[config.mk]
export PLATFORM = ihp-sg13g2
export DESIGN_NAME = multicycle_ctrl
export DESIGN_NICKNAME = d
export VERILOG_FILES = /design/src/rtl/multicycle_ctrl.sv
export SDC_FILE = /design/constraint.sdc
export NUM_CORES = 1
export LEC_CHECK = 0
export ABC_CLOCK_PERIOD_IN_PS = 1100
export BUFFER_PORTS_ARGS = -buffer_cell sg13g2_buf_4
export CORE_AREA = 20 20 83 86
export DETAILED_ROUTE_END_ITERATION = 10
export DIE_AREA = 0 0 103 106
export PLACE_DENSITY_LB_ADDON = 0.1
export SKIP_LAST_GASP = 1
export SLEW_MARGIN = 20
export SYNTH_ARGS = -nofsm -noshare
export SYNTH_HDL_FRONTEND = slang
export SYNTH_SLANG_ARGS = --single-unit
export TNS_END_PERCENT = 30
[constraint.sdc]
create_clock -name clk -period 1.1 [get_ports clk]
set_input_delay 0.165 -clock clk [delete_from_list [all_inputs] [get_ports clk]]
set_output_delay 0.165 -clock clk [all_outputs]
set_load 0.02 [all_outputs]
[src/rtl/multicycle_ctrl.sv]
// Multicycle CPU control unit: IF/ID/EXE/MEM/WB/HALT sequencer with Moore strobe decode.
// Optional memory wait states are enabled by defining MEM_WAIT_EN.
module multicycle_ctrl (
  input  logic        clk,
  input  logic        Reset,
  input  logic [15:0] Ins,
  input  logic        Z,
  input  logic        C,
  input  logic        MemRdy,
  output logic        MemReq,
  output logic        MemWE,
  output logic        IRWrite,
  output logic        PCWrite,
  output logic        PCSrc,
  output logic        WBRF,
  output logic        WBresource,
  output logic        RBresource,
  output logic        OprandB,
  output logic        LI,
  output logic        Buff_IDEXE,
  output logic [2:0]  ALUop,
  output logic        UseCarry,
  output logic        Flag,
  output logic        Halted,
  output logic [2:0]  State
);

  typedef enum logic [2:0] {
    S_IF   = 3'd0,
    S_ID   = 3'd1,
    S_EXE  = 3'd2,
    S_MEM  = 3'd3,
    S_WB   = 3'd4,
    S_HALT = 3'd5
  } state_t;

  localparam logic [3:0] OP_NOP  = 4'h0;
  localparam logic [3:0] OP_ADD  = 4'h1;
  localparam logic [3:0] OP_ADC  = 4'h2;
  localparam logic [3:0] OP_SUB  = 4'h3;
  localparam logic [3:0] OP_SBB  = 4'h4;
  localparam logic [3:0] OP_AND  = 4'h5;
  localparam logic [3:0] OP_OR   = 4'h6;
  localparam logic [3:0] OP_XOR  = 4'h7;
  localparam logic [3:0] OP_CMP  = 4'h8;
  localparam logic [3:0] OP_MOV  = 4'h9;
  localparam logic [3:0] OP_LI   = 4'hA;
  localparam logic [3:0] OP_LD   = 4'hB;
  localparam logic [3:0] OP_ST   = 4'hC;
  localparam logic [3:0] OP_JMP  = 4'hD;
  localparam logic [3:0] OP_JCC  = 4'hE;
  localparam logic [3:0] OP_HALT = 4'hF;

  state_t     r_state;
  state_t     w_next;
  logic [3:0] w_op;
  logic       w_rdy;
  logic       w_cond;
  logic       w_unused;

  logic       w_mem_req, w_mem_we, w_ir_write, w_pc_write, w_pc_src, w_wbrf;
  logic       w_wb_res, w_rb_res, w_opr_b, w_li, w_buff, w_use_carry, w_flag, w_halted;
  logic [2:0] w_alu_op;

  assign w_op   = Ins[15:12];
  assign w_cond = Ins[11] ? C : Z;

`ifdef MEM_WAIT_EN
  assign w_rdy    = MemRdy;
  assign w_unused = ^Ins[10:0];
`else
  assign w_rdy    = 1'b1;
  assign w_unused = ^{MemRdy, Ins[10:0]};
`endif

  // State register
  always_ff @(posedge clk) begin
    if (Reset) r_state <= S_IF;
    else       r_state <= w_next;
  end

  // Next-state and Moore strobe decode
  always_comb begin
    w_next      = r_state;
    w_mem_req   = 1'b0;
    w_mem_we    = 1'b0;
    w_ir_write  = 1'b0;
    w_pc_write  = 1'b0;
    w_pc_src    = 1'b0;
    w_wbrf      = 1'b0;
    w_wb_res    = 1'b0;
    w_rb_res    = 1'b0;
    w_opr_b     = 1'b0;
    w_li        = 1'b0;
    w_buff      = 1'b0;
    w_alu_op    = 3'd0;
    w_use_carry = 1'b0;
    w_flag      = 1'b0;
    w_halted    = 1'b0;
    case (r_state)
      S_IF: begin
        w_mem_req  = 1'b1;
        w_ir_write = w_rdy;
        w_pc_write = w_rdy;
        if (w_rdy) w_next = S_ID;
      end
      S_ID: begin
        w_buff = 1'b1;
        case (w_op)
          OP_NOP:  w_next = S_IF;
          OP_HALT: w_next = S_HALT;
          default: w_next = S_EXE;
        endcase
      end
      S_EXE: begin
        case (w_op)
          OP_SUB, OP_SBB, OP_CMP: w_alu_op = 3'd1;
          OP_AND:                 w_alu_op = 3'd2;
          OP_OR:                  w_alu_op = 3'd3;
          OP_XOR:                 w_alu_op = 3'd4;
          OP_MOV, OP_LI:          w_alu_op = 3'd5;
          default:                w_alu_op = 3'd0;
        endcase
        w_use_carry = (w_op == OP_ADC) || (w_op == OP_SBB);
        w_flag      = (w_op >= OP_ADD) && (w_op <= OP_CMP);
        w_opr_b     = (w_op == OP_LI) || (w_op == OP_LD) || (w_op == OP_ST);
        w_li        = w_opr_b;
        case (w_op)
          OP_CMP:       w_next = S_IF;
          OP_LD, OP_ST: w_next = S_MEM;
          OP_JMP: begin
            w_next     = S_IF;
            w_pc_write = 1'b1;
            w_pc_src   = 1'b1;
          end
          OP_JCC: begin
            w_next     = S_IF;
            w_pc_write = w_cond;
            w_pc_src   = w_cond;
          end
          default:      w_next = S_WB;
        endcase
      end
      S_MEM: begin
        w_mem_req = 1'b1;
        w_mem_we  = (w_op == OP_ST);
        w_rb_res  = (w_op == OP_ST);
        if (w_rdy) w_next = (w_op == OP_LD) ? S_WB : S_IF;
      end
      S_WB: begin
        w_wbrf   = 1'b1;
        w_wb_res = (w_op == OP_LD);
        w_next   = S_IF;
      end
      S_HALT: w_halted = 1'b1;
      default: w_next = S_IF;
    endcase
  end

  // Reset masks every strobe so nothing leaks out while the sequencer is held
  assign MemReq     = w_mem_req   & ~Reset;
  assign MemWE      = w_mem_we    & ~Reset;
  assign IRWrite    = w_ir_write  & ~Reset;
  assign PCWrite    = w_pc_write  & ~Reset;
  assign PCSrc      = w_pc_src    & ~Reset;
  assign WBRF       = w_wbrf      & ~Reset;
  assign WBresource = w_wb_res    & ~Reset;
  assign RBresource = w_rb_res    & ~Reset;
  assign OprandB    = w_opr_b     & ~Reset;
  assign LI         = w_li        & ~Reset;
  assign Buff_IDEXE = w_buff      & ~Reset;
  assign UseCarry   = w_use_carry & ~Reset;
  assign Flag       = w_flag      & ~Reset;
  assign Halted     = w_halted    & ~Reset;
  assign ALUop      = Reset ? 3'd0 : w_alu_op;
  assign State      = Reset ? 3'd0 : 3'(r_state);

endmodule

== Word level (Yosys, flattened, before mapping) ==
Memories as Yosys holds them, arrays and structs flattened.
Index checks and enable logic that the tools add are counted.
Storage, ports and cells
  memories kept: 1
  output and inout port bits: 20
  bits in read-only memories: 48
  word-level logic and storage cells: 61
  bits of input ports: 21
  register bits: 3
Memory list
  (name not given): words 16, width 3, rd ports 1, clocked after memory_dff 0, write ports 0, line 116  | case (w_op)
Cells by class
  magnitude comparators: 2
  multiplexer cells: 21
  reductions and logical operators: 9
  equal/unequal tests: 14
  bitwise operators: 13
Operators by type and width (number)
  == test 4 bit, second input constant: 7
  one-hot mux 3 bit (5 select lines): 1
  bitwise AND 1 bit: 12
  two-way mux 1 bit: 12
  two-way mux 3 bit: 4
  one-hot mux 3 bit (2 select lines): 2
  == test 3 x 2 -> 1 bit, second input constant: 2
  == test 3 bit, second input constant: 2
  == test 4 x 2 -> 1 bit, second input constant: 1
  == test 4 x 3 -> 1 bit, second input constant: 1
  greater-or-equal comparator 4 x 1 -> 1 bit, second input constant: 1
  less-or-equal comparator 4 bit, second input constant: 1
  logical NOT 4 bit: 1
  one-hot mux 1 bit (2 select lines): 2
  OR reduction 2 bit: 2
  == test 3 x 1 -> 1 bit, second input constant: 1
  logical NOT 3 bit: 1
  logical OR 1 bit: 3
  OR reduction 3 bit: 1
  logical AND 1 bit: 1
  NOT 1 bit: 1

== Depth between registers and ports, before layout ==
Gate-level depths: netlist (run 1).
  word-level depth: 5
  gate-level depth with buffers: 5
  mapped depth without buffers: 4

== Least setup slack after synthesis (run 1) ==
OpenSTA, ideal clock, no wires.
  path kind: register to output
  start point: register r_state[2]
  end point: output OprandB
  buffers on the path: 2
  slack: -0.080 ns
  stages on the path, launching flop included: 6
  arrival time: 1.015 ns
  required time: 0.935 ns
  cell sequence: dfrbpq_1 -> nand2b_2 -> or3_1 -> buf_4 -> nor3_1 -> buf_1
On the way
  cells in the longest elaborated chain, start to end: 3
Ends and longest elaborated chain
  from (decl): line 54  | state_t r_state;
  from (signal assigned): line 79  | else r_state <= w_next;
  == test 3 x 2 -> 1 bit
  two-way mux 1 bit
  bitwise AND 1 bit
  to (decl): line 18  | output logic OprandB,
No other way between the ends.

== Final worst setup path (run 1) ==
  start point: register r_state[2]
  end point: output ALUop[1]
On the way
  cells in the longest elaborated chain, start to end: 3
Ends and longest elaborated chain
  == test 3 x 2 -> 1 bit: line 100  | case (r_state)
  two-way mux 3 bit: line 100
  two-way mux 3 bit: line 175  | assign ALUop = Reset ? 3'd0 : w_alu_op;
  to (decl): line 21  | output logic [2:0] ALUop,
No other way between the ends.

==> reports/qor.yml, run 1 <==
run_status: "finished with violations"
violations: "negative setup slack"
critPathLaunchType: "flop"
clock_path_buffers: 2
wirelength_microns: 2650
multiInputGateArea_sq_um: 691
syn_avg_cell_area_sq_um: 11.1
fin_nets: 145
overflow: 0
drt_pass1_iterations: 3
synthFlopType: "dfrbpq_1"
synth_top_area_share_pct: 16.3
cp.arrival_ns: 0.97
track_usage_pct: 3.60
netlist_instances: 81
p_int_uw: 302
synth.area.top_cells: "dfrbpq_1, nor2_1, a21oi_1, nor4_1, nor2b_1"
core-area_sq_um: 3770
fin_cells: 123
cts_htree_levels: 1
n_fill_cell: 265
hp-class: "in2reg"
combPwrFrac_pct: 42.1
die_h_microns: 106
nWellTaps: 0
synth.distinct_cells: 28
grt_pass1_wl_microns: 4470
initial_core_util_pct: 23.9
fin_crit_sh_pct: 104
clock_latency_ns: 0.13
largest-register: "r_state"
rows: 16
ios: 41
viasPerCell: 5.15
hpwlAfterDp_microns: 2270
io_buffers: 28
cts-root-buf: "buf_2"
critPathSlowestCell: "or3_1"
cp_max_fo: 6
setup_violations: 3
synthTopCellsByCount: "nor2_1, a21oi_1, inv_1"
p_total_uw: 435
register_area_sq_um: 149
postLayoutCellArea_sq_um: 1480
max_slew_margin_pct: 91.9
yosysMostFrequentCell: "nor2_1"
critPathCaptureType: "output pin"
grt_pass1_vias: 732
rr_startpoint: "r_state[2]$_SDFFE_PP0N_"
dp_cells: 116
max-cap-violations: 0
place_congestion: 0.492
largest_reg_flops: 3
p_clk_share_pct: 20.5
die_x_microns: 103
vias: 634
power_frac_seq_pct: 37.4
setup_slack_ns: -0.0392
numCtsBuffers: 3
cp_top_family: "simple AND/OR/NAND/NOR gates"
reg.largest.list: "r_state x3"
fin_crit_ns: 1.14
post_dp_cell_area_sq_um: 1360
grt_max_degree: 9
worstSetupPathType: "reg2out"
routedWlPerCell_microns: 21.5
drive_above_1_share_pct: 35.8
rsz0062_at_grt: "yes"
synth_seq_cells: 3
fmax_ghz: 0.878
worstPathRequired_ns: 0.94
path_cells: "nand2b_2 -> or3_1 -> buf_8 -> nor4_2 -> buf_4"
diodes: 0
hold_buffers: 0
hold_violations: 0
swShare_pct: 30.5
drv_fanout: 0
drt_first_iter_violations: 40
power.net_switching_uw: 133
clock_skew_ns: 0.00189
clk_pin_slew_ns: 0.03
ant_nets: 0
powerDensity_nw_per_um2: 295
path_buf_inv: 2
synth_top_area_cell: "dfrbpq_1"
worstHoldStart: "Reset"
cts_sinks: 3
worst_slew_pin_slew_ns: 0.203
drc: 0
syn_to_final_growth_pct: 63.6
crit_path_max_incr_delay_ns: 0.19
place_ws_ns: 0.0578
netlist_area_sq_um: 902
antenna_found_initial: 0
p_leak_nw: 151
tns_ns: -0.0476
yosys_warnings: 1
slew_viol_final: 0
dieArea_sq_um: 10900
critical_path.startpoint: "r_state[2]$_SDFFE_PP0N_"
ir_drop_mv: 1.42
synth-seq-area-share_pct: 16.3
cts_tree: "built"
==> layout by cell type (no fill, tap or decap), drive strengths merged, types with 2 or more instances in the layout <==
| cell type | instances |
|---|---|
| a22oi | 3 |
| nor2 | 12 |
| inv | 8 |
| and2 | 3 |
| or2 | 4 |
| xnor2 | 3 |
| nor2b | 5 |
| nor4 | 6 |
| a21oi | 8 |
| tiehi | 3 |
| nand2b | 3 |
| nand2 | 2 |
| buf | 45 |
| nor3 | 5 |
| dfrbpq | 3 |
| o21ai | 3 |
==> per-layer routing <==
metal,share of wire [%],vias up,routed length (microns),global-route usage (%)
Metal1,-,355,-,-
Metal2,57,279,1500,9.43
Metal3,43,0,1150,5.56
Metal4,0,0,0,0
Metal5,0,-,0,0
==> repair_timing <==
action                                  4_1_cts  5_1_grt
pin swaps                                     3        4
endpoints found under the setup margin        6       15
resized for setup                             4        5
setup buffers                                 1        2
cloned                                        0        0
==> logic make-up after synthesis <==
logic type	after synthesis	share of synthesized area [%]
DFF	3	16.3
muxes	1	2.01
AOI/OAI and AO/OA	16	17.7
xor gates and xnor gates	4	6.44
and+or+nand+nor	43	45.9
other	1	0.805
buffers and inverters	13	10.9
==> through the flow <==
stage                     util [%]  hold WS (ns)
final                         39.1         0.352
after global routing          39.1         0.359
after CTS                     38.1         0.349
after detailed placement      36.0         0.492
after global placement        36.0         0.492
after floorplan                  -         0.350
==> path summary, 6_finish.rpt <==
kind | endpoint | slack, ns | depth (start not counted)
worst max-delay path | ALUop[1] | -0.04 | 5
worst min-delay path | r_state[2]$_SDFFE_PP0N_ | 0.35 | 4
worst max register to register | r_state[1]$_SDFFE_PP0N_ | 0.06 | 6
worst min register to register | r_state[1]$_SDFFE_PP0N_ | 0.49 | 4
==> area by class of cell <==
type                    instances  area share [%]
flip-flops and latches          3            10.1
clock inverters                 1           0.369
clock buffers                   3            1.85
tie cells                       3            1.48
repair buffers                 42            36.8
inverters                       7            2.58
multi-input cells              64            46.9
==> worst reg2reg max path: stages, from the launching register on <==
cell and delay (ns):
dfrbpq_1 0.17, nand2b_2 0.10, or3_1 0.19, buf_8 0.11, buf_1 0.07, or2_1 0.11
a221oi_1 0.15
==> power groups by stage <==
| stage | sequential, mW | clock [mW] | combinational (mW) |
|---|---|---|---|
| final | 0.163 | 0.0893 | 0.183 |
| after global routing | 0.163 | 0.103 | 0.204 |
| after CTS | 0.162 | 0.0934 | 0.183 |
| after detailed placement | 0.163 | 0 | 0.178 |
| after global placement | 0.163 | 0 | 0.178 |
| after floorplan | 0.165 | 0 | 0.102 |
Note: power is estimated with default switching activity, not from simulation.
==> run 2, diff against run 1 <==
--- a/config.mk
+++ b/config.mk
@@ -10,7 +10,7 @@
 export CORE_AREA = 20 20 83 86
 export DETAILED_ROUTE_END_ITERATION = 10
 export DIE_AREA = 0 0 103 106
-export PLACE_DENSITY_LB_ADDON = 0.1
+export PLACE_DENSITY_LB_ADDON = 0.15
 export SKIP_LAST_GASP = 1
 export SLEW_MARGIN = 20
 export SYNTH_ARGS = -nofsm -noshare
==> run 2 against run 1 <==
The flow still finishes with violations (negative setup slack). Non-clock buffer count rose by 2. Sequential power barely moved. Sequential share of layout area is essentially flat. Die area stayed put. Critical path type unchanged. Critical endpoint unchanged.
==> reports/qor.yml, run 2 (same netlist as run 1, synthesis figures left out) <==
crit_path_max_incr_delay_ns: 0.20  # about the same
setup_violations: 6  # +3
track_usage_pct: 3.37  # -0.23 points
viasPerCell: 5.33  # +3.4%
dp_cells: 115  # -0.86%
max_slew_margin_pct: 92.0  # +0.11 points
fin_cells: 125  # +1.6%
drive_above_1_share_pct: 34.4  # -1.4 points
rsz0062_at_grt: "yes"
setup_slack_ns: -0.0416  # -0.00233 ns
powerDensity_nw_per_um2: 296  # +0.36%
clock_skew_ns: 0.000589  # -0.00130 ns
cts_sinks: 3  # unchanged
ant_nets: 0  # unchanged
initial_core_util_pct: 23.9  # unchanged
numCtsBuffers: 3  # unchanged
largest_reg_flops: 3  # unchanged
clock_latency_ns: 0.13  # about the same
vias: 666  # +5.0%
grt_pass1_wl_microns: 4070  # -9.0%
place_congestion: 0.507  # +3.0%
grt_max_degree: 9  # unchanged
drt_pass1_iterations: 4  # +1
antenna_found_initial: 0  # unchanged
syn_to_final_growth_pct: 63.0
worstPathRequired_ns: 0.94  # about the same
cp_max_fo: 4  # -2
io_buffers: 28  # unchanged
worstSetupPathType: "reg2out"
post-route-util_pct: 38.9  # -0.14 points
final_cell_mix: "buf_4, buf_1, nor2_1"
nWellTaps: 0  # unchanged
violations: "negative setup slack"
rows: 16  # unchanged
fmax_ghz: 0.876  # -0.20%
cp.arrival_ns: 0.98  # about the same
cp_top_family: "simple AND/OR/NAND/NOR gates"
hold_buffers: 0  # unchanged
p_leak_nw: 151  # -0.32%
die_x_microns: 103  # unchanged
critPathLaunchType: "flop"
mostFrequentLayoutCell: "buf_4"
cts_tree: "built"
fin_crit_ns: 1.14  # +0.00233 ns
finalHoldWorstSlack_ns: 0.331  # -0.0218 ns
fin_crit_sh_pct: 104  # +0.21 points
wirelength_microns: 2620  # -1.2%
run_status: "finished with violations"
cts_htree_levels: 1  # unchanged
path_cells: "nand2b_2 -> or3_2 -> buf_1 -> nor4_2 -> buf_4"
path_buf_inv: 2  # unchanged
routedWlPerCell_microns: 20.9  # -2.8%
drv_fanout: 0  # unchanged
worst_slew_pin_slew_ns: 0.200  # -0.00288 ns
critPathSlowestCell: "or3_2"
overflow: 0  # unchanged
die_h_microns: 106  # unchanged
drt_first_iter_violations: 25  # -38%
slew_viol_final: 0  # unchanged
clock_path_buffers: 2  # unchanged
largest-register: "r_state"
fin_nets: 147  # +1.4%
hpwlAfterDp_microns: 2250  # -0.83%
max-cap-violations: 0  # unchanged
critPathCaptureType: "output pin"
hold_violations: 0  # unchanged
drc: 0  # unchanged
ir_drop_mv: 2.27  # +61%
dieArea_sq_um: 10900  # unchanged
core-area_sq_um: 3770  # unchanged
reg.largest.list: "r_state x3"
cts-root-buf: "buf_2"
hp-class: "in2reg"
grt_pass1_vias: 685  # -6.4%
clk_pin_slew_ns: 0.03  # about the same
diodes: 0  # unchanged
ios: 41  # unchanged
## run 2: metrics by stage
step | cell area [sq um] | setup WS (ns) | TNS [ns] | power [mW]
finish | 1470 | -0.0416 | -0.180 | 0.435
global route | 1470 | -0.132 | -1.07 | 0.469
CTS | 1410 | -0.0601 | -0.270 | 0.436
detailed placement | 1340 | 0.0347 | 0 | 0.339
global placement | 1340 | 0.0292 | 0 | 0.339
floorplan | 924 | -0.0324 | -0.0324 | 0.267
## run 2: final timing paths
check | from | endpoint | slack [ns] | cells past startpoint
setup / recovery | r_state[2]$_SDFFE_PP0N_ | ALUop[1] | -0.04 | 5
hold / removal | Ins[15] | r_state[1]$_SDFFE_PP0N_ | 0.33 | 4
setup reg to reg | r_state[2]$_SDFFE_PP0N_ | r_state[1]$_SDFFE_PP0N_ | 0.05 | 6
hold reg to reg | r_state[2]$_SDFFE_PP0N_ | r_state[1]$_SDFFE_PP0N_ | 0.49 | 4
## run 2: per-layer routing
metal / vias to the layer above / wire [microns] / GRT usage [%] / part of all wire, %
Metal1: 362 / - / - / -
Metal2: 298 / 1460 / 8.60 / 56
Metal3: 6 / 1140 / 5.37 / 43
Metal4: 0 / 17 / 0 / 0.65
Metal5: - / 0 / 0 / 0
## run 2: layout make-up
class	instances	area, sq um
fill	263	2300
multi-input combinational	64	688
timing repair buffer	44	541
sequential	3	149
inverter	7	38.1
clock buffer	3	27.2
tie	3	21.8
clock inverter	1	5.44
## run 2: where the power goes
part	internal [mW]	total, mW	switching (mW)
clock network	0.0557	0.0872	0.0314
registers	0.160	0.163	0.00336
logic	0.0892	0.185	0.0957
total	0.305	0.435	0.130
## run 2: worst reg2reg max path: stages (launching register included)
cell	delay, ns
dfrbpq_1	0.17
nand2b_2	0.10
or3_2	0.20
buf_4	0.10
buf_1	0.08
or2_1	0.11
a221oi_1	0.14
## run 2: timing repair
action,in CTS,in global routing
gates resized for setup,3,4
pin swaps,3,4
setup endpoints to repair,8,14
setup buffers,2,4
==> run 3, diff against run 2 <==
--- a/config.mk
+++ b/config.mk
@@ -7,6 +7,9 @@
 export LEC_CHECK = 0
 export ABC_CLOCK_PERIOD_IN_PS = 1100
 export BUFFER_PORTS_ARGS = -buffer_cell sg13g2_buf_4
+export CAP_MARGIN = 10
+export CELL_PAD_IN_SITES_DETAIL_PLACEMENT = 1
+export CELL_PAD_IN_SITES_GLOBAL_PLACEMENT = 1
 export CORE_AREA = 20 20 83 86
 export DETAILED_ROUTE_END_ITERATION = 10
 export DIE_AREA = 0 0 103 106
==> run 3 against run 2 <==
The run still ends with negative setup slack unresolved. Utilization fell by 0.38 points. Combinational power barely moved. Sequential power barely moved. Total power rose by 0.61%. Largest power group unchanged.
==> reports/qor.yml, run 3 (same netlist as run 1, synthesis figures left out) <==
io_buffers: 28  # unchanged
combPwrFrac_pct: 42.6  # about the same
grt_pass1_vias: 702  # +2.5%
routedWlPerCell_microns: 23.9  # +14%
cp.arrival_ns: 1.00  # +0.02 ns
grt_pass1_wl_microns: 4570  # +12%
ir_drop_mv: 1.25  # -45%
drt_pass1_iterations: 4  # unchanged
critPathCaptureType: "output pin"
viasPerCell: 5.36  # +0.61%
cts_htree_levels: 1  # unchanged
antenna_found_initial: 0  # unchanged
n_fill_cell: 288  # +9.5%
drt_first_iter_violations: 33  # +32%
vias: 654  # -1.8%
die_x_microns: 103  # unchanged
p_total_uw: 438  # +0.61%
cts_sinks: 3  # unchanged
overflow: 0  # unchanged
wl_metal4_microns: 62  # +260%
fmax_ghz: 0.859  # -2.0%
core-area_sq_um: 3770  # unchanged
power_frac_seq_pct: 37.1  # -0.4 points
r2r_end: "r_state[1]$_SDFFE_PP0N_"
track_usage_pct: 3.83  # +0.46 points
max_slew_margin_pct: 90.8  # -1.2 points
clock_skew_ns: 0.00161  # +0.00102 ns
p_clk_share_pct: 20.3  # +0.3 points
rr_worst_depth: 5  # -1
clk_pin_slew_ns: 0.03  # about the same
nWellTaps: 0  # unchanged
drv_fanout: 0  # unchanged
metal2Wirelength_microns: 1560  # +6.6%
place_ws_ns: 0.0298  # -0.00495 ns
power.net_switching_uw: 134  # +2.9%
ant_nets: 0  # unchanged
ios: 41  # unchanged
setup_violations: 6  # unchanged
die_h_microns: 106  # unchanged
violations: "negative setup slack"
rsz0062_at_grt: "yes"
holdPathStages: 4  # unchanged
p_int_uw: 304  # -0.37%
run_status: "finished with violations"
r2r_slack_ns: 0.11  # +0.06 ns
cts_tree: "built"
hp-class: "in2reg"
rows: 16  # unchanged
initial_core_util_pct: 23.9  # unchanged
p_leak_nw: 144  # -4.7%
rr_startpoint: "r_state[2]$_SDFFE_PP0N_"
drive_above_1_share_pct: 34.4  # about the same
dieArea_sq_um: 10900  # unchanged
wl_metal3_microns: 1300  # +14%
powerDensity_nw_per_um2: 301  # +1.6%
largest_reg_flops: 3  # unchanged
syn_to_final_growth_pct: 61.4
cts-root-buf: "buf_2"
max-cap-violations: 0  # unchanged
swShare_pct: 30.6  # +0.69 points
fin_crit_sh_pct: 106  # +2.1 points
slew_viol_final: 0  # unchanged
worstSetupPathType: "reg2out"
hold_violations: 0  # unchanged
fin_crit_ns: 1.16  # +0.0231 ns
worstPathRequired_ns: 0.94  # about the same
clock_latency_ns: 0.13  # about the same
wirelength_microns: 2920  # +12%
setup_slack_ns: -0.0647  # -0.0231 ns
grt_max_degree: 9  # unchanged
clock_path_buffers: 2  # unchanged
reg.largest.list: "r_state x3"
largest-register: "r_state"
numCtsBuffers: 3  # unchanged
holdPathEnd: "r_state[1]$_SDFFE_PP0N_"
cp_max_fo: 6  # +2
worstHoldStart: "Ins[13]"
drc: 0  # unchanged
diodes: 0  # unchanged
critPathLaunchType: "flop"
final_cell_mix: "buf_4, nor2_1, buf_1"
place_congestion: 0.525  # +3.6%
worst_slew_pin_slew_ns: 0.230  # +0.0307 ns
mostFrequentLayoutCell: "buf_4"
fin_nets: 144  # -2.0%
hpwlAfterDp_microns: 2380  # +5.8%
-- run 3: cell count changes in the layout (fill, tap and decap cells not counted), sizes merged --
| cell | previous run | this run |
|---|---|---|
| buf | 47 | 44 |
-- run 3: worst max-delay path by stage --
stage                     slack (ns)  cells past startpoint       end                     from
after floorplan                -0.03                      5   PCWrite  r_state[2]$_SDFFE_PP0N_
after CTS                      -0.09                      5   PCWrite  r_state[2]$_SDFFE_PP0N_
after detailed placement        0.03                      5   OprandB  r_state[2]$_SDFFE_PP0N_
after global routing           -0.15                      5  ALUop[1]  r_state[2]$_SDFFE_PP0N_
after global placement          0.04                      5   OprandB  r_state[2]$_SDFFE_PP0N_
final                          -0.06                      5  ALUop[1]  r_state[2]$_SDFFE_PP0N_
-- run 3: stage by stage --
step                      instances  utilization [%]  area [sq um]  TNS (ns)  hold slack, ns
after floorplan                  83                -           924   -0.0324           0.350
after global placement          114             35.4          1340         0           0.491
after detailed placement        114             35.4          1340         0           0.490
after CTS                       120             37.6          1420    -0.553           0.347
after global routing            122             38.6          1460     -1.07           0.376
final                           122             38.6          1460    -0.208           0.355
-- run 3: critical path, cell delays in order (launching register included) --
cell and delay, ns:
dfrbpq_1 0.17, nand2b_2 0.10, or3_2 0.23, buf_1 0.10, nor4_2 0.13, buf_4 0.14
-- run 3: cell type report --
class / instances / area [sq um] / share of cell area, %
clock buffers: 3 / 27.2 / 1.87
multi-input cells: 64 / 688 / 47.3
flip-flops and latches: 3 / 147 / 10.1
clock inverters: 1 / 5.44 / 0.374
inverters: 7 / 38.1 / 2.62
repair buffers: 41 / 528 / 36.3
tie cells: 3 / 21.8 / 1.50
-- run 3: routing by layer --
layer / share of wire [%] / track usage [%] / up-vias
Metal1: - / - / 353
Metal2: 53 / 10.2 / 292
Metal3: 45 / 5.79 / 9
Metal4: 2.1 / 0 / 0
Metal5: 0 / 0 / -
-- run 3: what timing repair did --
item,in CTS,in global routing
setup buffers,2,2
pin swaps,3,2
hold buffers,0,0
cloned,0,0
resized for setup,5,2
endpoints found under the setup margin,9,15
-- run 3: power groups by stage --
stage          logic [mW]  registers (mW)  clock network, mW
2_1_floorplan       0.102           0.165                  0
3_3_place_gp        0.177           0.164                  0
3_5_place_dp        0.177           0.164                  0
4_1_cts             0.187           0.162             0.0930
5_1_grt             0.208           0.163              0.101
6_report            0.187           0.162             0.0890
